$ cat src/rtl/bounce_emulator_if.sv
// -----------------------------------------------------------------------------
// bounce_emulator_if
// Command handshake and status bundle for the contact-bounce emulator.
//
// Signals:
//   cmd_valid   request to drive bounce_out to cmd_level
//   cmd_level   target level of the request
//   cmd_ready   emulator idle; accept = cmd_valid & cmd_ready
//   bounce_out  emulated raw button line (registered)
//   busy        sequence in progress
//   settled     one-cycle pulse when a sequence completes
//
// Modports:
//   master  the requester (self-test sequencer / testbench)
//   slave   the emulator
// -----------------------------------------------------------------------------
interface bounce_emulator_if;
    logic cmd_valid;
    logic cmd_level;
    logic cmd_ready;
    logic bounce_out;
    logic busy;
    logic settled;

    modport master (
        output cmd_valid,
        output cmd_level,
        input  cmd_ready,
        input  bounce_out,
        input  busy,
        input  settled
    );

    modport slave (
        input  cmd_valid,
        input  cmd_level,
        output cmd_ready,
        output bounce_out,
        output busy,
        output settled
    );
endinterface

$ cat src/rtl/bounce_emulator.sv
// -----------------------------------------------------------------------------
// bounce_emulator
// Turns a clean level command into a contact-bounce waveform: an immediate
// edge to the target, an even number of pseudo-random away/back bounces,
// a clean settle period, then a one-cycle settled pulse.
//
// Ports:
//   clk       system clock
//   reset_n   asynchronous active-low reset
//   bif       bounce_emulator_if.slave (cmd_valid/cmd_level in,
//             cmd_ready/bounce_out/busy/settled out)
//
// Parameters:
//   TICK_DIV      clk cycles per tick (2..255)
//   BOUNCE_MAX    max away/back bounce pairs (0..15)
//   SETTLE_TICKS  ticks held at target before settled (1..255)
//   SEED          LFSR reset value (8'h00 is replaced by 8'h01)
//   IDLE_LEVEL    bounce_out after reset
//
// Build option:
//   BOUNCE_DETERMINISTIC_EN  when defined, the LFSR is bypassed: pairs is
//                            always BOUNCE_MAX and every segment is one tick.
//
// State | meaning
// ------+----------------------------------------------------------------
// IDLE  | waiting for a command, cmd_ready high
// BOUNCE| toggling bounce_out at segment ends until toggles_left is 0
// SETTLE| bounce_out held at target, counting down the settle ticks
// -----------------------------------------------------------------------------
module bounce_emulator #(
    parameter int unsigned TICK_DIV     = 5,
    parameter int unsigned BOUNCE_MAX   = 4,
    parameter int unsigned SETTLE_TICKS = 20,
    parameter logic [7:0]  SEED         = 8'hA5,
    parameter logic        IDLE_LEVEL   = 1'b0
) (
    input  logic              clk,
    input  logic              reset_n,
    bounce_emulator_if.slave  bif
);

    localparam logic [7:0] LFSR_INIT   = (SEED == 8'h00) ? 8'h01 : SEED;
    localparam logic [7:0] DIV_LAST    = 8'(TICK_DIV - 1);
    localparam logic [3:0] PAIRS_MAX   = 4'(BOUNCE_MAX);
    localparam logic [7:0] SETTLE_INIT = 8'(SETTLE_TICKS);

    typedef enum logic [1:0] {
        S_IDLE   = 2'd0,
        S_BOUNCE = 2'd1,
        S_SETTLE = 2'd2
    } state_t;

    state_t     r_state,  w_state_nxt;
    logic [7:0] r_lfsr;
    logic       w_lfsr_fb;
    logic [7:0] r_div;
    logic       w_tick;
    logic       w_accept;
    logic       r_bounce_out, w_bounce_nxt;
    logic       r_settled,    w_settled_nxt;
    logic [4:0] r_toggles,    w_toggles_nxt;
    logic [3:0] r_seg,        w_seg_nxt;
    logic [7:0] r_settle_cnt, w_settle_nxt;
    logic [3:0] w_pairs;
    logic [3:0] w_seg_load;

    // Fibonacci LFSR, taps 8,6,5,4; free-running so widths depend on
    // when the command arrives.
    assign w_lfsr_fb = r_lfsr[7] ^ r_lfsr[5] ^ r_lfsr[4] ^ r_lfsr[3];

    always_ff @(posedge clk or negedge reset_n) begin
        if (!reset_n) begin
            r_lfsr <= LFSR_INIT;
        end else begin
            r_lfsr <= {r_lfsr[6:0], w_lfsr_fb};
        end
    end

    assign w_accept = bif.cmd_valid && (r_state == S_IDLE);
    assign w_tick   = (r_div == DIV_LAST);

    // Clearing on accept puts the first tick TICK_DIV cycles after it.
    always_ff @(posedge clk or negedge reset_n) begin
        if (!reset_n) begin
            r_div <= 8'd0;
        end else if (w_accept || w_tick) begin
            r_div <= 8'd0;
        end else begin
            r_div <= r_div + 8'd1;
        end
    end

`ifdef BOUNCE_DETERMINISTIC_EN
    assign w_pairs    = PAIRS_MAX;
    assign w_seg_load = 4'd1;
`else
    assign w_pairs    = (r_lfsr[7:4] > PAIRS_MAX) ? PAIRS_MAX : r_lfsr[7:4];
    assign w_seg_load = {1'b0, r_lfsr[2:0]} + 4'd1;
`endif

    always_ff @(posedge clk or negedge reset_n) begin
        if (!reset_n) begin
            r_state      <= S_IDLE;
            r_bounce_out <= IDLE_LEVEL;
            r_settled    <= 1'b0;
            r_toggles    <= 5'd0;
            r_seg        <= 4'd0;
            r_settle_cnt <= 8'd0;
        end else begin
            r_state      <= w_state_nxt;
            r_bounce_out <= w_bounce_nxt;
            r_settled    <= w_settled_nxt;
            r_toggles    <= w_toggles_nxt;
            r_seg        <= w_seg_nxt;
            r_settle_cnt <= w_settle_nxt;
        end
    end

    always_comb begin
        w_state_nxt   = r_state;
        w_bounce_nxt  = r_bounce_out;
        w_settled_nxt = 1'b0;
        w_toggles_nxt = r_toggles;
        w_seg_nxt     = r_seg;
        w_settle_nxt  = r_settle_cnt;

        case (r_state)
            S_IDLE: begin
                if (bif.cmd_valid) begin
                    if (bif.cmd_level == r_bounce_out) begin
                        w_state_nxt  = S_SETTLE;
                        w_settle_nxt = SETTLE_INIT;
                    end else begin
                        w_bounce_nxt  = bif.cmd_level;
                        // Even toggle count lands back on the target level.
                        w_toggles_nxt = {w_pairs, 1'b0};
                        w_seg_nxt     = w_seg_load;
                        w_state_nxt   = S_BOUNCE;
                    end
                end
            end

            S_BOUNCE: begin
                if (w_tick) begin
                    if (r_seg == 4'd1) begin
                        if (r_toggles != 5'd0) begin
                            w_bounce_nxt  = ~r_bounce_out;
                            w_toggles_nxt = r_toggles - 5'd1;
                            w_seg_nxt     = w_seg_load;
                        end else begin
                            w_state_nxt  = S_SETTLE;
                            w_settle_nxt = SETTLE_INIT;
                        end
                    end else begin
                        w_seg_nxt = r_seg - 4'd1;
                    end
                end
            end

            S_SETTLE: begin
                if (w_tick) begin
                    if (r_settle_cnt == 8'd1) begin
                        w_settled_nxt = 1'b1;
                        w_settle_nxt  = 8'd0;
                        w_state_nxt   = S_IDLE;
                    end else begin
                        w_settle_nxt = r_settle_cnt - 8'd1;
                    end
                end
            end

            default: begin
                w_state_nxt = S_IDLE;
            end
        endcase
    end

    assign bif.bounce_out = r_bounce_out;
    assign bif.settled    = r_settled;
    assign bif.busy       = (r_state != S_IDLE);
    assign bif.cmd_ready  = (r_state == S_IDLE);

endmodule

$ cat src/flat_wrapper.sv
// flat-port wrapper written by rule: the top's interface ports become plain ports
module bounce_emulator_flat 
#(
    parameter int unsigned TICK_DIV     = 5,
    parameter int unsigned BOUNCE_MAX   = 4,
    parameter int unsigned SETTLE_TICKS = 20,
    parameter logic [7:0]  SEED         = 8'hA5,
    parameter logic        IDLE_LEVEL   = 1'b0
)
  (clk, reset_n, bif_cmd_valid, bif_cmd_level, bif_cmd_ready, bif_bounce_out, bif_busy, bif_settled);
  bounce_emulator_if bif_i ();
  input  logic clk;
  input  logic reset_n;
  input wire logic [$bits(bif_i.cmd_valid)-1:0] bif_cmd_valid;
  input wire logic [$bits(bif_i.cmd_level)-1:0] bif_cmd_level;
  output wire logic [$bits(bif_i.cmd_ready)-1:0] bif_cmd_ready;
  output wire logic [$bits(bif_i.bounce_out)-1:0] bif_bounce_out;
  output wire logic [$bits(bif_i.busy)-1:0] bif_busy;
  output wire logic [$bits(bif_i.settled)-1:0] bif_settled;
  assign bif_i.cmd_valid = bif_cmd_valid;
  assign bif_i.cmd_level = bif_cmd_level;
  assign bif_cmd_ready = bif_i.cmd_ready;
  assign bif_bounce_out = bif_i.bounce_out;
  assign bif_busy = bif_i.busy;
  assign bif_settled = bif_i.settled;
  bounce_emulator #(.TICK_DIV(TICK_DIV), .BOUNCE_MAX(BOUNCE_MAX), .SETTLE_TICKS(SETTLE_TICKS), .SEED(SEED), .IDLE_LEVEL(IDLE_LEVEL)) u_core (.clk(clk), .reset_n(reset_n), .bif(bif_i));
endmodule
$ cat config.mk
export PLATFORM = ihp-sg13g2
export DESIGN_NAME = bounce_emulator_flat
export DESIGN_NICKNAME = d
export VERILOG_FILES = /design/src/rtl/bounce_emulator_if.sv /design/src/rtl/bounce_emulator.sv /design/src/flat_wrapper.sv
export SDC_FILE = /design/constraint.sdc
export NUM_CORES = 1
export LEC_CHECK = 0
export BUFFER_PORTS_ARGS = -buffer_cell sg13g2_buf_2
export CORE_MARGIN = 20
export CORE_UTILIZATION = 55
export CTS_BUF_LIST = sg13g2_buf_4 sg13g2_buf_8 sg13g2_buf_16
export DETAILED_ROUTE_END_ITERATION = 12
export MAX_ROUTING_LAYER = Metal4
export PLACE_DENSITY = 0.82
export SYNTH_ARGS = -nofsm -noshare
export SYNTH_HDL_FRONTEND = slang
export SYNTH_SLANG_ARGS = --single-unit
export TNS_END_PERCENT = 5
$ cat constraint.sdc
create_clock -name clk -period 1.55 [get_ports clk]
set_input_delay 0.31 -clock clk [delete_from_list [all_inputs] [get_ports clk]]
set_output_delay 0.31 -clock clk [all_outputs]
set_load 0.02 [all_outputs]
==> impl_metrics.csv <==
group,metric,value,unit
pwr,ir_drop,6.239,mV
synthesis,synth_top_area_share,53.25,%
final_layout,final_layout_size_suffix_gt1_share,11.89,%
synthesis,yosys.area.top_type,"dfrbpq_1",
drt,drc,0,
floorplanning,rows,20,
floorplanning,die_height,118.7,um
final_layout,area_growth_syn_to_layout,6.876,%
clocking,path_clk_slew,0.04,ns
placement,gp_congestion,0.5830,
pwr,p_total,2.788,mW
synthesis,ys_ff_latch,37,
synthesis,yosys_warnings,1,
timing,period_share,90.13,%
timing,worst_slack,0.1530,ns
critical_path,cp-start-kind,"flip-flop",
floorplanning,dieArea,0.01408,mm^2
synthesis,synth.distinct_cells,33,
grt,busiest_layer,"Metal2",
status,outcome,"finished clean",
drt,vias_per_cell,6.379,
clocking,htree_levels,3,
placement,post-place-ws,0.1268,ns
synthesis,netlist_instances,201,
floorplanning,well_tap_count,0,
synthesis,postSynthAreaPerCell,16.93,um^2
final_layout,diodes,0,
clocking,cts.sinks,37,
grt,grt_first_pass_wirelength,7768,um
timing,min_period,1.397,ns
synthesis,synth_nets,205,
clocking,cts_setup_buffers,0,
grt,metal4_usage,0,%
synthesis,synth_ff_type,"dfrbpq_1",
clocking,postCtsResizedCells,0,
drt,first_pass_iters,4,
grt,metal2_usage,12.81,%
clocking,hold_buffers,0,
synthesis,yosys-top-cells-area,"dfrbpq_1 (53%), o21ai_1 (7.5%), nor2_1 (3.8%)",
grt,grt_overflow,0,
grt,grt_antenna_before_repair,0,
synthesis,netlist_area,0.003404,mm^2
placement,portBuffers,7,
drt,vias,1448,
drt,wl_per_cell,21.13,um
timing,skew,0.005368,ns
critical_path,crit_required,1.65,ns
synthesis,ys_top_cells_by_count,"dfrbpq_1 (37), o21ai_1 (28), nor2_1 (18)",
timing,drv_slew,0,
pwr,power.leakage,159.4,nW
timing,hold_slack,0.2160,ns
timing,fmax,715.8,MHz
final_layout,instances_no_fill,227,
timing,fin_setup_tns,0,ns
final_layout,nets,230,
synthesis,post-synth-top-count-cell,"dfrbpq_1",
critical_path,critPathMaxFanout,8,
placement,place_inst,215,
clocking,cts_made_buffers,9,
floorplanning,initial_utilization,57.55,%
clocking,ctsRootBufferMaster,"buf_4",
critical_path,crit_arrival,1.49,ns
grt,grt_max_degree,9,
timing,tightest_slew,0.3186,ns
floorplanning,core_area,0.005915,mm^2
timing,hold_viol,0,
grt,grtUsagemetal3,7.522,%
timing,setup_viol,0,
grt,grt_pass1_vias,1395,
timing,drv_fanout,0,
grt,grt_use_total,6.853,%
placement,hpwl,3531,um
job,cap_violations,0,
pwr,power_per_cell_area,766.5,mW/mm^2
drt,routed_wl,4796,um
hold_path,min-delay-path-class,"flip-flop to flip-flop",
clocking,clk-insertion-delay-late,0.22,ns
critical_path,critPathKind,"flip-flop to flip-flop",
clocking,cts_tree,"built",
timing,rsz0062_at_grt,"no",
drt,final_antenna_net_count,0,
synthesis,ys_seq_area_share,53.25,%
drt,initialDrtViolationCount,62,
floorplanning,die_w,118.7,um
floorplanning,num_io_pins,8,
clocking,cts_max_path_buffers,2,
critical_path,cp-end-kind,"flip-flop",
timing,relSlewSlack,87.29,%
## kinds of logic (layout without fill, tap and decap cells)
logic type             after synthesis  count (layout)  synth area share [%]
AO/OA/AOI/OAI                       47              47                 13.11
XOR/XNOR                            14              14                 5.970
buffers and inverters               20              46                 4.318
flip-flops                          37              37                 53.25
AND/OR/NAND/NOR                     83              83                 23.35
## worst paths after layout
kind / start / end / slack [ns] / cells after the start
worst max-delay path: u_core.r_div[4]$_DFF_PN0_ / u_core.r_settle_cnt[2]$_DFFE_PN0P_ / 0.15 / 7
worst min-delay path: u_core.r_lfsr[3]$_DFF_PN0_ / u_core.r_lfsr[4]$_DFF_PN0_ / 0.22 / 0
worst max register to register: u_core.r_div[4]$_DFF_PN0_ / u_core.r_settle_cnt[2]$_DFFE_PN0P_ / 0.15 / 7
worst min register to register: u_core.r_lfsr[3]$_DFF_PN0_ / u_core.r_lfsr[4]$_DFF_PN0_ / 0.22 / 0
max in group asynchronous: reset_n / u_core.r_div[5]$_DFF_PN0_ / 0.93 / 2
min in group asynchronous: reset_n / u_core.r_settle_cnt[2]$_DFFE_PN0P_ / 0.34 / 1
## worst max-delay path, stage by stage, from the launching register on
cell and delay, ns:
dfrbpq_1 0.23, nor4_2 0.18, and3_1 0.23, nor2_1 0.08
or4_1 0.26, buf_1 0.12, o21ai_1 0.09, nand3_1 0.08
## per-stage QoR
| step | cell area (um^2) | utilization, % |
|---|---|---|
| after global routing | 3638 | 61.50 |
| after floorplan | 3404 | - |
| final | 3638 | 61.50 |
| after CTS | 3638 | 61.50 |
| after global placement | 3491 | 59.02 |
| after detailed placement | 3491 | 59.02 |
## area by class of cell
class / count / area, um^2
Clock buffer: 9 / 130.6
Clock inverter: 3 / 16.33
Fill cell: 308 / 2277
Inverter: 14 / 76.20
Multi-Input combinational cell: 144 / 1444
Sequential cell: 37 / 1813
Timing Repair Buffer: 20 / 157.9
## cell usage in the layout (no fill, tap or decap), drive strengths merged
cell,synthesis,routed
a21o,3,3
a21oi,12,12
a22oi,4,4
and2,6,6
and3,3,3
buf,6,29
dfrbpq,37,37
inv,14,17
nand2,10,10
nand2b,1,1
nand3,9,9
nand3b,1,1
nand4,2,2
nor2,20,20
nor2b,5,5
nor3,9,9
nor4,4,4
o21ai,28,28
or2,6,6
or3,5,5
or4,2,2
xnor2,8,8
xor2,6,6
## routing by layer
layer / wire, um / part of all wire, %
Metal2: 2624 / 55
Metal3: 2086 / 43
Metal4: 85 / 1.8
Metal5: 0 / 0
## state kept, by name (all words and copies together) (netlist names)
| name | cells |
|---|---|
| u_core.r_settle_cnt | 8 |
| u_core.bif.settled | 1 |
| u_core.bif.bounce_out | 1 |
| u_core.r_toggles | 5 |
| u_core.r_lfsr | 8 |
| u_core.r_div | 8 |
| u_core.r_seg | 4 |
| u_core.r_state | 2 |
## where the power goes
group | internal, mW | switching (mW)
Sequential | 1.60 | 0.159
Clock | 0.218 | 0.208
Combinational | 0.269 | 0.331
Total | 2.09 | 0.698
Power figures use the tool's default switching activity.
